==> src/rtl/rv_pipe_pkg.sv <==
// rtl/rv_pipe_pkg.sv - shared pipeline constants and issue packet type
package rv_pipe_pkg;
  localparam int XLEN      = 32;
  localparam int NREG      = 32;
  localparam int REG_IDX_W = 5;

  typedef logic [REG_IDX_W-1:0] reg_idx_t;

  typedef struct packed {
    logic [XLEN-1:0] rs1_data;
    logic [XLEN-1:0] rs2_data;
    reg_idx_t        rd;
    logic            rd_wr;
  } iss_pkt_t;
endpackage

==> src/rtl/rf_busy_table.sv <==
// rtl/rf_busy_table.sv - per-register busy bits; set beats clear, x0 never busy
module rf_busy_table
  import rv_pipe_pkg::*;
(
  input  logic                 clk,
  input  logic                 reset,
  input  logic                 set_en_i,
  input  logic [REG_IDX_W-1:0] set_idx_i,
  input  logic                 clr_en_i,
  input  logic [REG_IDX_W-1:0] clr_idx_i,
  output logic [NREG-1:0]      busy_o
);
  logic [NREG-1:0] r_busy;
  logic [NREG-1:0] w_busy_nxt;

  always_comb begin
    w_busy_nxt = r_busy;
    if (clr_en_i) w_busy_nxt[clr_idx_i] = 1'b0;
    if (set_en_i) w_busy_nxt[set_idx_i] = 1'b1;
    w_busy_nxt[0] = 1'b0;
  end

  always_ff @(posedge clk or posedge reset) begin
    if (reset) r_busy <= '0;
    else       r_busy <= w_busy_nxt;
  end

  assign busy_o = r_busy;
endmodule

==> src/rtl/rf_scoreboard_issue.sv <==
// rtl/rf_scoreboard_issue.sv - regfile read requester with busy scoreboard and issue register
module rf_scoreboard_issue
  import rv_pipe_pkg::*;
#(
  parameter int MAX_OUT = 4
) (
  input  logic                 clk,
  input  logic                 reset,
  input  logic                 inst_valid_i,
  output logic                 inst_ready_o,
  input  logic [REG_IDX_W-1:0] rs1_i,
  input  logic [REG_IDX_W-1:0] rs2_i,
  input  logic                 use_rs1_i,
  input  logic                 use_rs2_i,
  input  logic [REG_IDX_W-1:0] rd_i,
  input  logic                 rd_wr_i,
  output logic [REG_IDX_W-1:0] r_reg_p1_o,
  output logic [REG_IDX_W-1:0] r_reg_p2_o,
  input  logic [XLEN-1:0]      r_data_p1_i,
  input  logic [XLEN-1:0]      r_data_p2_i,
  input  logic                 wb_en_i,
  input  logic [REG_IDX_W-1:0] wb_reg_i,
  output logic                 iss_valid_o,
  input  logic                 iss_ready_i,
  output logic [XLEN-1:0]      iss_rs1_data_o,
  output logic [XLEN-1:0]      iss_rs2_data_o,
  output logic [REG_IDX_W-1:0] iss_rd_o,
  output logic                 iss_rd_wr_o,
  output logic [2:0]           out_cnt_o
);
  logic [NREG-1:0] w_busy;
  logic            w_wr;
  logic            w_stall;
  logic            w_accept;
  logic            w_acc_wr;
  logic            w_wb_eff;
  iss_pkt_t        r_iss;
  logic            r_iss_valid;
  logic [2:0]      r_out_cnt;

  assign r_reg_p1_o = rs1_i;
  assign r_reg_p2_o = rs2_i;

  assign w_wr    = rd_wr_i && (rd_i != '0);
  assign w_stall = (use_rs1_i && w_busy[rs1_i]) ||
                   (use_rs2_i && w_busy[rs2_i]) ||
                   (w_wr && w_busy[rd_i]) ||
                   (w_wr && (r_out_cnt == 3'(MAX_OUT)));

  assign inst_ready_o = !w_stall && (!r_iss_valid || iss_ready_i);
  assign w_accept     = inst_valid_i && inst_ready_o;
  assign w_acc_wr     = w_accept && w_wr;
  // Only a writeback that retires a tracked write may decrement the count.
  assign w_wb_eff     = wb_en_i && (wb_reg_i != '0) && w_busy[wb_reg_i];

  rf_busy_table u_busy (
    .clk       (clk),
    .reset     (reset),
    .set_en_i  (w_acc_wr),
    .set_idx_i (rd_i),
    .clr_en_i  (w_wb_eff),
    .clr_idx_i (wb_reg_i),
    .busy_o    (w_busy)
  );

  always_ff @(posedge clk or posedge reset) begin
    if (reset) r_out_cnt <= '0;
    else       r_out_cnt <= r_out_cnt + {2'b00, w_acc_wr} - {2'b00, w_wb_eff};
  end

  always_ff @(posedge clk or posedge reset) begin
    if (reset) begin
      r_iss       <= '0;
      r_iss_valid <= 1'b0;
    end else if (w_accept) begin
      r_iss.rs1_data <= r_data_p1_i;
      r_iss.rs2_data <= r_data_p2_i;
      r_iss.rd       <= rd_i;
      r_iss.rd_wr    <= w_wr;
      r_iss_valid    <= 1'b1;
    end else if (iss_ready_i) begin
      r_iss_valid <= 1'b0;
    end
  end

  assign iss_valid_o    = r_iss_valid;
  assign iss_rs1_data_o = r_iss.rs1_data;
  assign iss_rs2_data_o = r_iss.rs2_data;
  assign iss_rd_o       = r_iss.rd;
  assign iss_rd_wr_o    = r_iss.rd_wr;
  assign out_cnt_o      = r_out_cnt;
endmodule

==> config.mk <==
export PLATFORM = ihp-sg13g2
export DESIGN_NAME = rf_scoreboard_issue
export DESIGN_NICKNAME = d
export VERILOG_FILES = /design/src/rtl/rv_pipe_pkg.sv /design/src/rtl/rf_busy_table.sv /design/src/rtl/rf_scoreboard_issue.sv
export SDC_FILE = /design/constraint.sdc
export NUM_CORES = 1
export LEC_CHECK = 0
export BUFFER_PORTS_ARGS = -buffer_cell sg13g2_buf_1
export CAP_MARGIN = 20
export CORE_MARGIN = 24
export CORE_UTILIZATION = 53
export DETAILED_ROUTE_END_ITERATION = 10
export PLACE_DENSITY = 0.82
export SYNTH_ARGS = -nofsm -noshare
export SYNTH_HDL_FRONTEND = slang
export SYNTH_SLANG_ARGS = --single-unit
==> constraint.sdc <==
create_clock -name clk -period 2.45 [get_ports clk]
set_input_delay 0.1225 -clock clk [delete_from_list [all_inputs] [get_ports clk]]
set_output_delay 0.1225 -clock clk [all_outputs]
set_load 0.005 [all_outputs]
==> ihp-sg13g2_excerpts/config.mk <==
# Some lines of ihp-sg13g2/config.mk
# A value set with ?= is a default, which the design's own settings replace.
export DONT_USE_CELLS += \
sg13g2_lgcp_1 \
sg13g2_sighold \
sg13g2_slgcp_1 \
sg13g2_dfrbp_2
export MIN_ROUTING_LAYER    ?= Metal2
export MAX_ROUTING_LAYER    ?= Metal5
==> ihp-sg13g2_excerpts/tech.lef <==
# Some lines of ihp-sg13g2/lef/sg13g2_tech.lef
LAYER Metal1
  TYPE ROUTING ;
  DIRECTION HORIZONTAL ;
  PITCH 0.42 ;
  WIDTH 0.16 ;
END Metal1
LAYER Metal2
  TYPE ROUTING ;
  DIRECTION VERTICAL ;
  PITCH 0.48 ;
  WIDTH 0.20 ;
END Metal2
LAYER Metal3
  TYPE ROUTING ;
  DIRECTION HORIZONTAL ;
  PITCH 0.42 ;
  WIDTH 0.20 ;
END Metal3
LAYER Metal4
  TYPE ROUTING ;
  DIRECTION VERTICAL ;
  PITCH 0.48 ;
  WIDTH 0.20 ;
END Metal4
LAYER Metal5
  TYPE ROUTING ;
  DIRECTION HORIZONTAL ;
  PITCH 0.42 ;
  WIDTH 0.20 ;
END Metal5
# Some lines of ihp-sg13g2/lef/sg13g2_stdcell.lef
SITE CoreSite
  CLASS CORE ;
  SIZE 0.48 BY 3.78 ;
END CoreSite
==> ihp-sg13g2_excerpts/setRC.tcl <==
# Some lines of ihp-sg13g2/setRC.tcl
# Resistance in kohm and capacitance in pF, per um of wire. Final timing uses extracted values instead.
set_layer_rc -layer Metal2 -resistance 2.53519E-03 -capacitance 1.69121E-04
set_layer_rc -layer Metal3 -resistance 1.54329E-03 -capacitance 1.82832E-04
set_layer_rc -layer Metal4 -resistance 6.31424E-04 -capacitance 1.66454E-04
set_layer_rc -layer Metal5 -resistance 6.84051E-04 -capacitance 8.57431E-05
set_wire_rc -signal -resistance 2.07259E-03 -capacitance 1.73072E-04
set_wire_rc -clock -resistance 2.48603E-03 -capacitance 1.44812E-04
==> ihp-sg13g2_excerpts/cells.lib <==
/* Excerpt of the cell library that the flow read, with its values unchanged. It holds, for a
   selection of cell families, the type with the most total area after synthesis of run 1. It also
   covers part of the worst setup path after layout of run 1. Some of that path's arcs have their
   delay table, with only the index points near the path's slews and loads. Other cells, attributes
   and tables are omitted. */
/* ihp-sg13g2/lib/sg13g2_stdcell_typ_1p20V_25C.lib */
library (sg13g2_stdcell_typ_1p20V_25C) {
  delay_model : table_lookup;
  capacitive_load_unit (1,pf);
  leakage_power_unit : "1pW";
  time_unit : "1ns";
  voltage_unit : "1V";
  nom_temperature : 25;
  nom_voltage : 1.2;
  operating_conditions (sg13g2_stdcell_typ_1p20V_25C) {
    process : 1;
    temperature : 25;
    voltage : 1.2;
  }
  lu_table_template (TIMING_DELAY_7x7ds1) {
    variable_1 : input_net_transition;
    variable_2 : total_output_net_capacitance;
  }
  cell (sg13g2_buf_1) {
    area : 7.2576;
    pin (X) {
      direction : "output";
      function : "A";
      timing () {
        related_pin : "A";
        timing_sense : positive_unate;
        timing_type : combinational;
        cell_fall (TIMING_DELAY_7x7ds1) {
          index_1 ("0.0186, 0.0966, 0.174, 0.3294");
          index_2 ("0.001, 0.0234, 0.039, 0.0648");
          values ( \
            "0.0526983, 0.107891, 0.142774, 0.200168", \
            "0.0854813, 0.142136, 0.177085, 0.234525", \
            "0.105421, 0.163464, 0.198522, 0.256115", \
            "0.132725, 0.194589, 0.229552, 0.287209" \
          );
        }
      }
    }
    pin (A) {
      direction : "input";
      capacitance : 0.00226339;
      rise_capacitance : 0.00229273;
      fall_capacitance : 0.00223405;
    }
  }
  cell (sg13g2_dfrbpq_1) {
    area : 48.9888;
    cell_leakage_power : 510.516;
    pin (Q) {
      direction : "output";
      function : "IQ";
      timing () {
        related_pin : "CLK";
        timing_sense : non_unate;
        timing_type : rising_edge;
        cell_fall (TIMING_DELAY_7x7ds1) {
          index_1 ("0.0186, 0.0966, 0.174");
          index_2 ("0.039, 0.0648, 0.108");
          values ( \
            "0.243731, 0.300859, 0.396453", \
            "0.281603, 0.338701, 0.434144", \
            "0.306819, 0.363899, 0.459339" \
          );
        }
      }
    }
    pin (CLK) {
      direction : "input";
      capacitance : 0.00276968;
      rise_capacitance : 0.00296935;
      fall_capacitance : 0.00253673;
    }
    pin (D) {
      direction : "input";
      capacitance : 0.00141962;
      rise_capacitance : 0.00140953;
      fall_capacitance : 0.00142972;
    }
    pin (RESET_B) {
      direction : "input";
      capacitance : 0.00508666;
      rise_capacitance : 0.00509659;
      fall_capacitance : 0.00507838;
    }
    ff (IQ,IQN) {
      clear : "RESET_B'";
      clocked_on : "CLK";
      next_state : "D";
    }
  }
  cell (sg13g2_mux2_1) {
    area : 18.144;
    cell_leakage_power : 246.339;
    pin (X) {
      direction : "output";
      function : "(!S*A0)+(S*A1)";
    }
    pin (A0) {
      direction : "input";
      capacitance : 0.00278055;
      rise_capacitance : 0.00282301;
      fall_capacitance : 0.00273808;
    }
    pin (A1) {
      direction : "input";
      capacitance : 0.00288461;
      rise_capacitance : 0.0029269;
      fall_capacitance : 0.00284232;
    }
    pin (S) {
      direction : "input";
      capacitance : 0.00505031;
      rise_capacitance : 0.00509659;
      fall_capacitance : 0.00500403;
    }
  }
  cell (sg13g2_mux2_2) {
    area : 19.9584;
    pin (X) {
      direction : "output";
      function : "(!S*A0)+(S*A1)";
      timing () {
        related_pin : "A1";
        timing_sense : positive_unate;
        timing_type : combinational;
        cell_fall (TIMING_DELAY_7x7ds1) {
          index_1 ("0.0966, 0.174, 0.3294");
          index_2 ("0.001, 0.0468, 0.078");
          values ( \
            "0.1503, 0.239162, 0.278747", \
            "0.178017, 0.268907, 0.308448", \
            "0.221071, 0.316842, 0.357216" \
          );
        }
      }
    }
    pin (A0) {
      direction : "input";
      capacitance : 0.00277208;
      rise_capacitance : 0.00281155;
      fall_capacitance : 0.0027326;
    }
    pin (A1) {
      direction : "input";
      capacitance : 0.00287527;
      rise_capacitance : 0.00291488;
      fall_capacitance : 0.00283566;
    }
    pin (S) {
      direction : "input";
      capacitance : 0.00504218;
      rise_capacitance : 0.0050886;
      fall_capacitance : 0.00499575;
    }
  }
  cell (sg13g2_nand3b_1) {
    area : 12.7008;
    pin (Y) {
      direction : "output";
      function : "!(!A_N*B*C)";
      timing () {
        related_pin : "B";
        timing_sense : negative_unate;
        timing_type : combinational;
        cell_fall (TIMING_DELAY_7x7ds1) {
          index_1 ("0.0966, 0.174, 0.3294");
          index_2 ("0.001, 0.0234");
          values ( \
            "0.0810279, 0.225939", \
            "0.0980159, 0.25704", \
            "0.121287, 0.31072" \
          );
        }
      }
    }
    pin (A_N) {
      direction : "input";
      capacitance : 0.00222256;
      rise_capacitance : 0.00225252;
      fall_capacitance : 0.00219259;
    }
    pin (B) {
      direction : "input";
      capacitance : 0.00297309;
      rise_capacitance : 0.00307879;
      fall_capacitance : 0.00286738;
    }
    pin (C) {
      direction : "input";
      capacitance : 0.00298984;
      rise_capacitance : 0.00311115;
      fall_capacitance : 0.00286853;
    }
  }
  cell (sg13g2_nor4_1) {
    area : 10.8864;
    pin (Y) {
      direction : "output";
      function : "!(A+B+C+D)";
      timing () {
        related_pin : "C";
        timing_sense : negative_unate;
        timing_type : combinational;
        cell_fall (TIMING_DELAY_7x7ds1) {
          index_1 ("0.0966, 0.174");
          index_2 ("0.001, 0.0234");
          values ( \
            "0.0591846, 0.127837", \
            "0.0762581, 0.164032" \
          );
        }
      }
    }
    pin (A) {
      direction : "input";
      capacitance : 0.00298675;
      rise_capacitance : 0.0029524;
      fall_capacitance : 0.00302109;
    }
    pin (B) {
      direction : "input";
      capacitance : 0.003003;
      rise_capacitance : 0.00299387;
      fall_capacitance : 0.00301212;
    }
    pin (C) {
      direction : "input";
      capacitance : 0.00297233;
      rise_capacitance : 0.00298617;
      fall_capacitance : 0.00295848;
    }
    pin (D) {
      direction : "input";
      capacitance : 0.00283259;
      rise_capacitance : 0.00292446;
      fall_capacitance : 0.00274073;
    }
  }
  cell (sg13g2_o21ai_1) {
    area : 9.072;
    cell_leakage_power : 126.64;
    pin (Y) {
      direction : "output";
      function : "!((A1+A2)*B1)";
      timing () {
        related_pin : "A2";
        timing_sense : negative_unate;
        timing_type : combinational;
        cell_rise (TIMING_DELAY_7x7ds1) {
          index_1 ("0.0966, 0.174");
          index_2 ("0.001, 0.0234, 0.039");
          values ( \
            "0.0878974, 0.251992, 0.359716", \
            "0.108542, 0.286795, 0.394957" \
          );
        }
      }
    }
    pin (A1) {
      direction : "input";
      capacitance : 0.00337155;
      rise_capacitance : 0.00346418;
      fall_capacitance : 0.00327892;
    }
    pin (A2) {
      direction : "input";
      capacitance : 0.0033406;
      rise_capacitance : 0.00352754;
      fall_capacitance : 0.00315366;
    }
    pin (B1) {
      direction : "input";
      capacitance : 0.00320963;
      rise_capacitance : 0.00329962;
      fall_capacitance : 0.00311964;
    }
  }
}
=== Cells and area after synthesis of run 1, for the excerpt's cell types ===
{| class="wikitable"
|+ Instances and area
! library cell !! count !! area (um2)
|-
| dfrbpq_1 || 105 || 5,143.8
|-
| mux2_1 || 103 || 1,868.8
|-
| o21ai_1 || 76 || 689.5
|-
| buf_1 || 21 || 152.4
|-
| nand3b_1 || 8 || 101.6
|-
| mux2_2 || 2 || 39.9
|-
| nor4_1 || 2 || 21.8
|-
| other types (24) || 182 || 2,195.1
|-
| all cells || 499 || 10,213.0
|}

=== Worst setup path after layout of run 1, arc by arc ===
Loads are pin plus wire capacitance. Wire resistance can move a delay away from a plain table lookup.

* Path type: reg2reg
* Launch clock arrival: 0.2920 ns

{| class="wikitable"
|+ Arc by arc
! library cell !! timing arc !! edge in and out !! wire delay to the input (ns) !! input transition (ns) !! load capacitance (pF) !! cell delay (ns) !! output arrival (ns)
|-
| dfrbpq_1 || CLK->Q || rise->fall || 0.0000 || 0.0285 || 0.0413 || 0.2531 || 0.5451
|-
| mux2_2 || A1->X || fall->fall || 0.0011 || 0.1316 || 0.0063 || 0.1733 || 0.7195
|-
| nor3_1 || C->Y || fall->rise || 0.0001 || 0.0435 || 0.0068 || 0.1149 || 0.8344
|-
| nor4_1 || C->Y || rise->fall || 0.0001 || 0.1262 || 0.0040 || 0.0760 || 0.9105
|-
| a221oi_1 || A2->Y || fall->rise || 0.0000 || 0.0590 || 0.0057 || 0.1763 || 1.0868
|-
| nand4_1 || D->Y || rise->fall || 0.0001 || 0.1379 || 0.0157 || 0.2391 || 1.3259
|-
| buf_1 || A->X || fall->fall || 0.0004 || 0.2032 || 0.0146 || 0.1460 || 1.4724
|-
| nor3_2 || A->Y || fall->rise || 0.0002 || 0.0575 || 0.0338 || 0.2292 || 1.7018
|-
| nand3b_1 || B->Y || rise->fall || 0.0010 || 0.2638 || 0.0029 || 0.1263 || 1.8291
|-
| buf_1 || A->X || fall->fall || 0.0000 || 0.0817 || 0.0540 || 0.2034 || 2.0325
|-
| o21ai_1 || A2->Y || fall->rise || 0.0005 || 0.1712 || 0.0058 || 0.1462 || 2.1792
|}

* Arrival time: 2.1793 ns
* Required time: 2.5979 ns
* Path slack: 0.4186 ns

==> parameters.txt, run 1 <==
Parameter                              Value

Clock network
  Max H-tree Level ... 4
  Inserted Clock Buffers ... 17
  CTS tree ... done
  CTS Root Buffer Type ... sg13g2_buf_8
  Skew-Pair Late Insertion Delay ... 290 ps
  Cts repair resizes ... 0
  CTS Sinks ... 105
  Clock transition at the registers of the reported paths ... 30 ps
  Maximum clock path buffer count ... 2

Global routing
  Wire length of the first global-routing pass ... 36,400 um
  GRT Resource Usage Total ... 9.48%
  Via count of the first global-routing pass ... 4,948
  Pin count of the biggest net entering global routing ... 17
  Remaining global-route overflow ... 0
  Antenna violations before repair ... 0

Critical path
  Critical R2R Launch ... u_busy.busy_o[19]$_DFF_PP0_
  Worst flop-to-flop path endpoint ... u_busy.busy_o[9]$_DFF_PP0_
  Critical path startpoint category ... register
  Timing startpoint of the critical path ... u_busy.busy_o[19]$_DFF_PP0_
  CP endpoint ... u_busy.busy_o[9]$_DFF_PP0_
  Worst Setup Path Type ... reg2reg
  Worst-case reg-to-reg path depth ... 10
  Max FO, Critical Path ... 8
  Crit path arrival time ... 2180 ps
  Reg-to-reg slack, setup ... 420 ps
  Data required time at the worst endpoint ... 2600 ps
  Kind of end point of the critical path ... register

Floorplanning
  Die outline height ... 187 um
  Boundary pin count ... 177
  Die Footprint ... 0.0349 mm2
  # rows ... 36
  Starting density of the core ... 54.1%
  Die width ... 187 um
  Tap cells ... 0
  Floorplan Core Area ... 0.0189 mm2

Synth
  Yosys top cell area share ... 50.4%
  Number of synthesized register bits ... 105
  Gate count of the mapped netlist ... 499
  Cell type with the highest aggregate area in the netlist ... sg13g2_dfrbpq_1
  Top FF cell, synth ... sg13g2_dfrbpq_1
  Synth Cell Area ... 0.0102 mm2
  Biggest area contributors in the synthesized netlist ... sg13g2_dfrbpq_1, sg13g2_mux2_1, sg13g2_o21ai_1
  Number of distinct library cell variants in the gate-level netlist after synthesis ... 31
  Number of nets produced by synthesis ... 591
  Post-synthesis area per instance ... 20.5 um2
  Seq/Total Area, Yosys ... 50.4%
  Warnings, synthesis ... 1

Timing
  Final-report hold violation count ... 0
  Share of the cycle needed by the critical path after routing ... 82.9%
  Post-Route Setup TNS ... 0 ps
  Unrepaired setup endpoints after global routing ... no
  Max_slew headroom ... 83.3%
  Setup clock skew after layout ... 7.85 ps
  Slew at the pin closest to its max-slew limit ... 418 ps
  Final Setup Violations ... 0
  Pins over their slew limit ... 0
  Final critical path time including I/O delays and setup ... 2030 ps
  Number of max-fanout violations in the final report ... 1
  Highest attainable clock frequency ... 0.492 GHz

Final layout
  Number of nets in the final layout ... 808
  Commonest cells after routing, fill and taps aside ... sg13g2_buf_1, sg13g2_dfrbpq_1, sg13g2_mux2_1
  Layout Area Growth over Synthesis ... 21.2%
  Share of final-layout standard cells stronger than drive strength 1 ... 4.99%
  N_diodes ... 0
  Most common library cell in the layout ignoring fill and taps ... sg13g2_buf_1

Detailed routing
  Total detailed-routing wirelength ... 25,200 um
  Vias per inst ... 6.70
  Number of iterations in the first detailed-routing pass ... 5
  WL per Instance ... 34.9 um
  1st-iter DRT viols ... 348
  DRC ... 0
  Total vias in the final route ... 4,830
  Number of routed nets with antenna violations ... 0

Run status
  Run status ... finished with violations
  Violations in the final reports ... fanout limit

Pwr
  Total power of the final layout ... 6080 uW
  Power dissipated by switching net loads ... 1310 uW
  Share of total power in the clock network ... 24.2%
  Maximum ir drop on the vdd rail ... 7.53 mV
  Power Internal ... 4760 uW
  Switching share of power ... 21.6%
  Fraction of power consumed by sequential logic ... 55.9%
  Power per standard cell area ... 491 mW/mm2
  Share of power burned in combinational logic ... 19.9%
  Leakage power ... 0.498 uW

Place
  Buffers on Ports ... 176
  DPL Wire Length ... 19,900 um
  Routability congestion estimate ... 0.576

Worst hold path
  Class of the tightest hold or removal check ... in2reg

Run
  Max-cap violations ... 0
[stage by stage]
| step | cells | utilization (%) | cell area (um2) | hold WS, ps | worst slack, ps |
|---|---|---|---|---|---|
| 4_1_cts | 704 | 64.1 | 12100 | 0.685 | 408 |
| 6_report | 721 | 65.6 | 12400 | 20.5 | 419 |
| 3_5_place_dp | 680 | 59.9 | 11300 | 299 | 280 |
| 3_3_place_gp | 680 | 59.9 | 11300 | 287 | 357 |
| 5_1_grt | 721 | 65.6 | 12400 | -0.694 | 195 |
| 2_1_floorplan | 499 | - | 10200 | 252 | 314 |
[repair_timing]
action | in CTS | in global routing
setup buffers | 0 | 0
endpoints found under the hold margin | 0 | 17
hold buffers | 0 | 17
[synthesized netlist by cell type, types with 9 or more instances]
master	n
sg13g2_inv_1	11
sg13g2_buf_1	21
sg13g2_nand2_1	19
sg13g2_mux4_1	9
sg13g2_mux2_1	103
sg13g2_nand3_1	18
sg13g2_nor2_1	14
sg13g2_buf_8	10
sg13g2_nand2b_1	17
sg13g2_dfrbpq_1	105
sg13g2_nor2b_1	14
sg13g2_o21ai_1	76
[power groups by stage]
| stage | sequential (uW) | combinational, uW | clock [uW] |
|---|---|---|---|
| after floorplan | 3320 | 726 | 0 |
| after global placement | 3390 | 1160 | 0 |
| after detailed placement | 3400 | 1200 | 0 |
| after CTS | 3390 | 1210 | 1480 |
| after global routing | 3440 | 1320 | 1540 |
| final | 3400 | 1210 | 1470 |
[worst max-delay path, stage by stage (launching register included)]
cell and delay, ps:
sg13g2_dfrbpq_1 250, sg13g2_mux2_2 170, sg13g2_nor3_1 110, sg13g2_nor4_1 80, sg13g2_a221oi_1 180, sg13g2_nand4_1 240, sg13g2_buf_1 150, sg13g2_nor3_2 230
sg13g2_nand3b_1 130, sg13g2_buf_1 200, sg13g2_o21ai_1 150
[cells by family after synthesis]
family	Yosys count	share of synthesized area, %
simple gates	116	10.4
buf+inv	59	6.98
compound gates	102	9.73
mux	114	22.0
flops	105	50.4
xor+xnor	3	0.426
[sequential cells by signal, summed over array words and instances (netlist names)]
name,count
out_cnt_o,3
iss_valid_o,1
iss_rs1_data_o,32
iss_rs2_data_o,32
u_busy.busy_o,31
iss_rd_o,5
iss_rd_wr_o,1
[how the worst min path moves through the flow]
stage                                           endpoint  slack (ps)                    from  cells after the start
after global placement            out_cnt_o[2]$_DFF_PP0_         290  out_cnt_o[2]$_DFF_PP0_                      1
after detailed placement          out_cnt_o[2]$_DFF_PP0_         300  out_cnt_o[2]$_DFF_PP0_                      1
after CTS                  iss_rs2_data_o[4]$_DFFE_PP0P_         0.7          r_data_p2_i[4]                      2
after floorplan           iss_rs2_data_o[10]$_DFFE_PP0P_         250         r_data_p2_i[10]                      1
final                      iss_rs1_data_o[4]$_DFFE_PP0P_          20          r_data_p1_i[4]                      2
after global routing       iss_rs2_data_o[7]$_DFFE_PP0P_        -0.7          r_data_p2_i[7]                      2
[final cells by class]
type                    instances  area, um2
inverters                      11       59.9
clock inverters                 7       38.1
repair buffers                246       2030
multi-input cells             335       4360
flip-flops and latches        105       5140
fillers                       881       6500
clock buffers                  17        749
[routing by layer]
| layer | share of wire (%) | up-vias | GRT usage (%) | routed length [um] |
|---|---|---|---|---|
| Metal5 | 0.52 | - | 0.184 | 132 |
| Metal4 | 6.1 | 15 | 0.993 | 1520 |
| Metal3 | 41 | 247 | 14.1 | 10300 |
| Metal2 | 52 | 2240 | 23.9 | 13200 |
| Metal1 | - | 2328 | - | - |
(Power assumes the default switching activity.)
==> inputs of run 2 (changes only) <==
--- a/config.mk
+++ b/config.mk
@@ -5,12 +5,13 @@
 export SDC_FILE = /design/constraint.sdc
 export NUM_CORES = 1
 export LEC_CHECK = 0
+export ABC_AREA = 1
 export BUFFER_PORTS_ARGS = -buffer_cell sg13g2_buf_1
 export CAP_MARGIN = 20
 export CORE_MARGIN = 24
-export CORE_UTILIZATION = 53
+export CORE_UTILIZATION = 54
 export DETAILED_ROUTE_END_ITERATION = 10
-export PLACE_DENSITY = 0.82
+export PLACE_DENSITY = 0.83
 export SYNTH_ARGS = -nofsm -noshare
 export SYNTH_HDL_FRONTEND = slang
 export SYNTH_SLANG_ARGS = --single-unit
==> constraint.sdc (replaced) <==
create_clock -name clk -period 2.1 [get_ports clk]
set_input_delay 0.105 -clock clk [delete_from_list [all_inputs] [get_ports clk]]
set_output_delay 0.105 -clock clk [all_outputs]
set_load 0.005 [all_outputs]
==> parameters.txt, run 2 <==
Parameter                              Value

Worst hold path
  Startpoint of the worst hold path ... rd_i[4]
  End point of the worst hold path ... iss_rd_o[4]$_DFFE_PP0P_
  Number of stages on the worst hold path ... 3 (+1)
  Class of the tightest hold or removal check ... in2reg

Run status
  Violations in the final reports ... fanout limit
  Run status ... finished with violations

Timing
  Unrepaired setup endpoints after global routing ... no
  Pins over their slew limit ... 0 (unchanged)
  Highest attainable clock frequency ... 0.520 GHz (+5.7%)
  Final critical path time including I/O delays and setup ... 1920 ps (-109 ps)
  Share of the cycle needed by the critical path after routing ... 91.5% (+8.6 points)
  Setup clock skew after layout ... 15.7 ps (+7.83 ps)
  Number of max-fanout violations in the final report ... 1 (unchanged)
  Final Hold Slack ... 32.7 ps (+12.3 ps)
  Worst Slack Setup Final ... 178 ps (-241 ps)
  Max_slew headroom ... 85.1% (+1.8 points)
  Slew at the pin closest to its max-slew limit ... 374 ps (-44.3 ps)
  Final-report hold violation count ... 0 (unchanged)
  Final Setup Violations ... 0 (unchanged)

Detailed routing
  Number of routed nets with antenna violations ... 0 (unchanged)
  DRC ... 0 (unchanged)
  DR WL Metal4 ... 2800 um (+84%)
  1st-iter DRT viols ... 476 (+37%)
  Metal3 routed WL ... 14,700 um (+43%)
  WL per Instance ... 34.7 um (-0.58%)
  Total vias in the final route ... 6,144 (+27%)
  Detailed-routing wirelength on Metal2 ... 14,700 um (+11%)
  Number of iterations in the first detailed-routing pass ... 5 (unchanged)
  Total detailed-routing wirelength ... 32,300 um (+28%)
  Vias per inst ... 6.61 (-1.4%)

Synth
  Synth Cell Area ... 0.0104 mm2 (+1.5%)
  Cell with the most instances after synthesis ... sg13g2_nand2_1
  Number of distinct library cell variants in the gate-level netlist after synthesis ... 25 (-19%)
  Cell type with the highest aggregate area in the netlist ... sg13g2_dfrbpq_1
  Cell types with the highest counts after synthesis ... sg13g2_nand2_1, sg13g2_dfrbpq_1, sg13g2_o21ai_1, sg13g2_mux2_1, sg13g2_nand3_1
  Yosys top cell area share ... 49.6% (-0.75 points)
  Biggest area contributors in the synthesized netlist ... sg13g2_dfrbpq_1, sg13g2_mux2_1, sg13g2_nand2_1
  Post-synthesis area per instance ... 16.0 um2 (-22%)
  Warnings, synthesis ... 1 (unchanged)
  Number of synthesized register bits ... 105 (unchanged)
  Number of nets produced by synthesis ... 739 (+25%)
  Top FF cell, synth ... sg13g2_dfrbpq_1
  Seq/Total Area, Yosys ... 49.6% (-0.75 points)
  Gate count of the mapped netlist ... 647 (+30%)

Floorplanning
  Starting density of the core ... 55.1% (+1.0 points)
  Die width ... 187 um (-0.14%)
  # rows ... 36 (unchanged)
  Tap cells ... 0 (unchanged)
  Boundary pin count ... 177 (unchanged)
  Die outline height ... 187 um (-0.14%)
  Floorplan Core Area ... 0.0188 mm2 (-0.35%)
  Die Footprint ... 0.0348 mm2 (-0.27%)

Pwr
  Total power of the final layout ... 6350 uW (+4.5%)
  Leakage power ... 0.466 uW (-6.5%)
  Power per standard cell area ... 483 mW/mm2 (-1.6%)
  Maximum ir drop on the vdd rail ... 3.74 mV (-50%)

Global routing
  Via count of the first global-routing pass ... 5,976 (+21%)
  Wire length of the first global-routing pass ... 46,300 um (+27%)
  Remaining global-route overflow ... 0 (unchanged)
  Pin count of the biggest net entering global routing ... 17 (unchanged)
  GRT Resource Usage Total ... 12.1% (+2.6 points)
  Antenna violations before repair ... 0 (unchanged)

Critical path
  Kind of end point of the critical path ... register
  Max FO, Critical Path ... 8 (unchanged)
  Crit path arrival time ... 2140 ps (-40 ps)
  Data required time at the worst endpoint ... 2320 ps (-280 ps)
  Reg-to-reg slack, setup ... 180 ps (-240 ps)
  Critical R2R Launch ... u_busy.busy_o[7]$_DFF_PP0_
  Timing startpoint of the critical path ... u_busy.busy_o[7]$_DFF_PP0_
  Critical path startpoint category ... register
  Worst-case reg-to-reg path depth ... 15 (+5)
  Worst Setup Path Type ... reg2reg
  Worst flop-to-flop path endpoint ... iss_rs1_data_o[26]$_DFFE_PP0P_

Final layout
  Most common library cell in the layout ignoring fill and taps ... sg13g2_buf_1
  N_diodes ... 0 (unchanged)
  Commonest cells after routing, fill and taps aside ... sg13g2_buf_1, sg13g2_nand2_1, sg13g2_dfrbpq_1
  Area used by sequential logic in the layout ... 0.00514 mm2 (unchanged)
  Area of all placed cells without fillers ... 0.0131 mm2 (+6.2%)
  Area of the multi-input gates ... 0.00438 mm2 (+0.50%)
  Post-layout utilization of the core ... 69.9% (+4.3 points)
  Number of nets in the final layout ... 1,017 (+26%)
  Fillers ... 788 (-11%)
  Share of final-layout standard cells stronger than drive strength 1 ... 5.81% (+0.81 points)
  Layout Area Growth over Synthesis ... 26.8%

Clock network
  Clock transition at the registers of the reported paths ... 40 ps (about the same)
  Inserted Clock Buffers ... 17 (unchanged)
  CTS tree ... done
  CTS Root Buffer Type ... sg13g2_buf_4
  CTS Sinks ... 105 (unchanged)
  Max H-tree Level ... 4 (unchanged)
  Skew-Pair Late Insertion Delay ... 350 ps (+60 ps)
  Maximum clock path buffer count ... 2 (unchanged)

Place
  DPL Wire Length ... 21,700 um (+9.3%)
  Buffers on Ports ... 176 (unchanged)
  Setup WS pre-CTS ... -14.2 ps (-294 ps)
  Placement-stage cell area ... 0.0117 mm2 (+3.0%)
  Routability congestion estimate ... 0.604 (+4.9%)

Run
  Max-cap violations ... 0 (unchanged)
-- run 2: cell count changes after synthesis, sizes merged, moves of 9 or more --
cell and change:
a21oi +11, inv +44, nor2 +20, nand2b -12
mux2 -41, nand2 +127, mux4 -9, a22oi +11
nand3 +41
-- run 2: layout make-up --
| type | count | share of cell area (%) |
|---|---|---|
| Sequential cell | 105 | 39.1 |
| Inverter | 55 | 2.57 |
| Timing Repair Buffer | 304 | 21.7 |
| Multi-Input combinational cell | 442 | 33.3 |
| Clock buffer | 17 | 2.98 |
| Clock inverter | 7 | 0.290 |
-- run 2: where the power goes --
part | internal, uW | switching [uW]
registers | 3500 | 314
logic | 672 | 739
clock network | 587 | 542
-- run 2: metal layers --
layer	up-vias	global-route usage, %	share of wire [%]
Metal5	-	0	0.27
Metal1	2793	-	-
Metal2	2911	30.0	45
Metal3	433	18.8	46
Metal4	7	0.993	8.7
-- run 2: through the flow --
stage          setup TNS (ps)  instances
2_1_floorplan               0        647
3_3_place_gp                0        839
3_5_place_dp            -40.6        841
4_1_cts                     0        929
5_1_grt                     0        930
6_report                    0        930
-- run 2: worst max-delay path, stage by stage, from the launching register on --
cell and delay [ps]:
sg13g2_dfrbpq_1 240, sg13g2_nand2_1 80, sg13g2_nand3_1 110, sg13g2_nand2_1 60, sg13g2_nand2_1 80, sg13g2_nand2_1 60
sg13g2_nand2_1 70, sg13g2_nor2_1 70, sg13g2_nor2b_1 50, sg13g2_nand2_1 50, sg13g2_nand2_1 90, sg13g2_nor2_2 120
sg13g2_nand2_2 150, sg13g2_buf_4 150, sg13g2_buf_1 200, sg13g2_mux2_1 230
-- run 2: kinds of logic after synthesis --
| group | share of synthesized area, % |
|---|---|
| multiplexers | 11.2 |
| buffers and inverters | 8.19 |
| AO/OA/AOI/OAI | 10.0 |
| XOR/XNOR | 0.420 |
| AND/OR/NAND/NOR | 20.6 |
| flip-flops | 49.6 |
-- run 2: worst max path at each step --
stage                                           to  slack (ps)  depth (start not counted)
floorplan           iss_rs2_data_o[10]$_DFFE_PP0P_         660                         17
global placement    iss_rs1_data_o[16]$_DFFE_PP0P_         230                         17
detailed placement   iss_rs2_data_o[5]$_DFFE_PP0P_         -10                         17
CTS                  iss_rs2_data_o[5]$_DFFE_PP0P_         250                         16
global route        iss_rs1_data_o[26]$_DFFE_PP0P_           7                         15
finish              iss_rs1_data_o[26]$_DFFE_PP0P_         180                         15
-- run 2: repair_timing --
item                                    CTS  global route
hold buffers                             64             1
gates resized for setup                   0             2
setup buffers                             0             0
hold endpoints to repair                 64             1
endpoints found under the setup margin    0            24
==> inputs of run 3 (changes only) <==
--- a/config.mk
+++ b/config.mk
@@ -10,6 +10,7 @@
 export CAP_MARGIN = 20
 export CORE_MARGIN = 24
 export CORE_UTILIZATION = 54
+export CTS_BUF_LIST = sg13g2_buf_16
 export DETAILED_ROUTE_END_ITERATION = 10
 export PLACE_DENSITY = 0.83
 export SYNTH_ARGS = -nofsm -noshare
==> parameters.txt, run 3 (synthesis gave the netlist of run 2 again) <==
Parameter                              Value

Global routing
  Remaining global-route overflow ... 0 (unchanged)
  GRT Resource Usage Total ... 10.6% (-1.5 points)
  Wire length of the first global-routing pass ... 41,100 um (-11%)
  Pin count of the biggest net entering global routing ... 17 (unchanged)
  Antenna violations before repair ... 0 (unchanged)
  Via count of the first global-routing pass ... 5,495 (-8.0%)

Final layout
  Post-layout utilization of the core ... 66.3% (-3.6 points)
  Share of final-layout standard cells stronger than drive strength 1 ... 6.13% (+0.32 points)
  Commonest cells after routing, fill and taps aside ... sg13g2_buf_1, sg13g2_nand2_1, sg13g2_dfrbpq_1
  Number of nets in the final layout ... 952 (-6.4%)
  Most common library cell in the layout ignoring fill and taps ... sg13g2_buf_1
  N_diodes ... 0 (unchanged)
  Layout Area Growth over Synthesis ... 20.2%

Critical path
  Reg-to-reg slack, setup ... 300 ps (+120 ps)
  CP Buf/Inv Count ... 6 (+4)
  Cells along the critical path ... buf_1 > buf_1 > buf_1 > a21oi_1 > o21ai_1 > nand3_1 > nand3_1 > nand3_1 > nand2_1 > nand2_2 > nor2_2 > nand2_1 > buf_4 > buf_4 > buf_2 > mux2_1
  Slowest stage cell, crit path ... sg13g2_buf_1
  Critical path startpoint category ... primary input
  Cell family with the largest share of critical-path delay ... buffers and inverters
  Worst Setup Path Type ... in2reg
  Data required time at the worst endpoint ... 2200 ps (-120 ps)
  Max FO, Critical Path ... 8 (unchanged)
  Longest individual stage delay on the worst path ... 200 ps (-40 ps)
  Kind of end point of the critical path ... register
  Crit path arrival time ... 1960 ps (-180 ps)

Detailed routing
  Number of routed nets with antenna violations ... 0 (unchanged)
  DR WL Metal4 ... 1370 um (-51%)
  Detailed-routing wirelength on Metal2 ... 13,400 um (-8.6%)
  WL per Instance ... 32.4 um (-6.8%)
  Total vias in the final route ... 5,557 (-9.6%)
  Number of iterations in the first detailed-routing pass ... 5 (unchanged)
  Metal3 routed WL ... 13,200 um (-10%)
  Vias per inst ... 6.42 (-2.8%)
  Total detailed-routing wirelength ... 28,000 um (-13%)
  1st-iter DRT viols ... 371 (-22%)
  DRC ... 0 (unchanged)

Floorplanning
  Boundary pin count ... 177 (unchanged)
  Die outline height ... 187 um (unchanged)
  # rows ... 36 (unchanged)
  Floorplan Core Area ... 0.0188 mm2 (unchanged)
  Tap cells ... 0 (unchanged)
  Die Footprint ... 0.0348 mm2 (unchanged)
  Starting density of the core ... 55.1% (unchanged)
  Die width ... 187 um (unchanged)

Clock network
  CTS tree ... done
  Clock transition at the registers of the reported paths ... 30 ps (about the same)
  Skew-Pair Late Insertion Delay ... 230 ps (-120 ps)
  CTS Sinks ... 105 (unchanged)
  CTS Root Buffer Type ... sg13g2_buf_16
  Maximum clock path buffer count ... 2 (unchanged)
  Number of setup buffers added after CTS ... 0 (unchanged)
  Max H-tree Level ... 4 (unchanged)
  Inserted Clock Buffers ... 17 (unchanged)
  Number of buffers inserted by hold repair at cts ... 0 (-100%)
  Cts repair resizes ... 0 (unchanged)

Timing
  Worst Slack Setup Final ... 238 ps (+60.6 ps)
  Highest attainable clock frequency ... 0.537 GHz (+3.3%)
  Share of the cycle needed by the critical path after routing ... 88.7% (-2.9 points)
  Final Setup Violations ... 0 (unchanged)
  Pins over their slew limit ... 0 (unchanged)
  Max_slew headroom ... 83.9% (-1.2 points)
  Setup clock skew after layout ... 19.7 ps (+3.98 ps)
  Number of max-fanout violations in the final report ... 1 (unchanged)
  Final-report hold violation count ... 0 (unchanged)
  Final Hold Slack ... 67.2 ps (+34.5 ps)
  Unrepaired setup endpoints after global routing ... no
  Final critical path time including I/O delays and setup ... 1860 ps (-60.6 ps)
  Slew at the pin closest to its max-slew limit ... 405 ps (+30.6 ps)

Run status
  Violations in the final reports ... fanout limit
  Run status ... finished with violations

Pwr
  Total power of the final layout ... 6850 uW (+7.9%)
  Maximum ir drop on the vdd rail ... 5.93 mV (+59%)
  Leakage power ... 0.488 uW (+4.7%)
  Power per standard cell area ... 550 mW/mm2 (+14%)

Place
  Routability congestion estimate ... 0.604 (unchanged)
  Setup WS pre-CTS ... -14.2 ps (unchanged)
  DPL Wire Length ... 21,700 um (unchanged)
  Buffers on Ports ... 176 (unchanged)

Worst hold path
  Class of the tightest hold or removal check ... in2reg

Run
  Max-cap violations ... 0 (unchanged)
## run 3: cell types whose count changed in the layout (fill, tap and decap cells not counted), sizes merged
| cell | delta |
|---|---|
| dlygate4sd3 | -65 |
## run 3: path summary, 6_finish.rpt
| kind | startpoint | end | cells past startpoint |
|---|---|---|---|
| setup reg to reg | u_busy.busy_o[15]$_DFF_PP0_ | iss_rs2_data_o[5]$_DFFE_PP0P_ | 16 |
| min in group asynchronous | reset | iss_rs1_data_o[26]$_DFFE_PP0P_ | 2 |
| hold reg to reg | iss_rd_o[3]$_DFFE_PP0P_ | iss_rd_o[3]$_DFFE_PP0P_ | 2 |
| hold / removal | r_data_p1_i[22] | iss_rs1_data_o[22]$_DFFE_PP0P_ | 2 |
| setup / recovery | rs1_i[2] | iss_rs2_data_o[5]$_DFFE_PP0P_ | 16 |
| max in group asynchronous | reset | iss_rs2_data_o[24]$_DFFE_PP0P_ | 5 |
## run 3: through the flow
step / instances / instance area, um2 / setup TNS (ps)
after floorplan: 647 / 10400 / 0
after global placement: 839 / 11600 / 0
after detailed placement: 841 / 11700 / -40.6
after CTS: 865 / 12500 / 0
after global routing: 865 / 12500 / 0
final: 865 / 12500 / 0
## run 3: worst reg2reg max path, stage by stage, from the launching register on
cell and delay (ps):
sg13g2_dfrbpq_1 190, sg13g2_inv_1 100, sg13g2_nor2_1 60, sg13g2_a21oi_1 90
sg13g2_nand2_1 80, sg13g2_nand2_1 60, sg13g2_nand2_2 60, sg13g2_nor2_2 60
sg13g2_nand2_1 50, sg13g2_nand2_1 50, sg13g2_nand2_2 50, sg13g2_nor2_2 90
sg13g2_nand2_1 180, sg13g2_buf_4 150, sg13g2_buf_4 90, sg13g2_buf_2 140
sg13g2_mux2_1 170
## run 3: layer usage
metal	GRT usage [%]	vias up	part of all wire [%]
Metal3	17.2	274	47
Metal4	0.0261	6	4.9
Metal2	26.3	2615	48
Metal1	-	2662	-
Metal5	0	-	0.14
## run 3: final cells by class
type,instances,area (um2)
Timing Repair Buffer,239,1800
Multi-Input combinational cell,442,4370
Inverter,55,337
Clock inverter,7,38.1
Clock buffer,17,771
Fill cell,877,6350
Sequential cell,105,5140
## run 3: power by group
part | internal, uW | switching (uW)
combinational | 607 | 666
sequential | 3510 | 283
clock | 1180 | 609
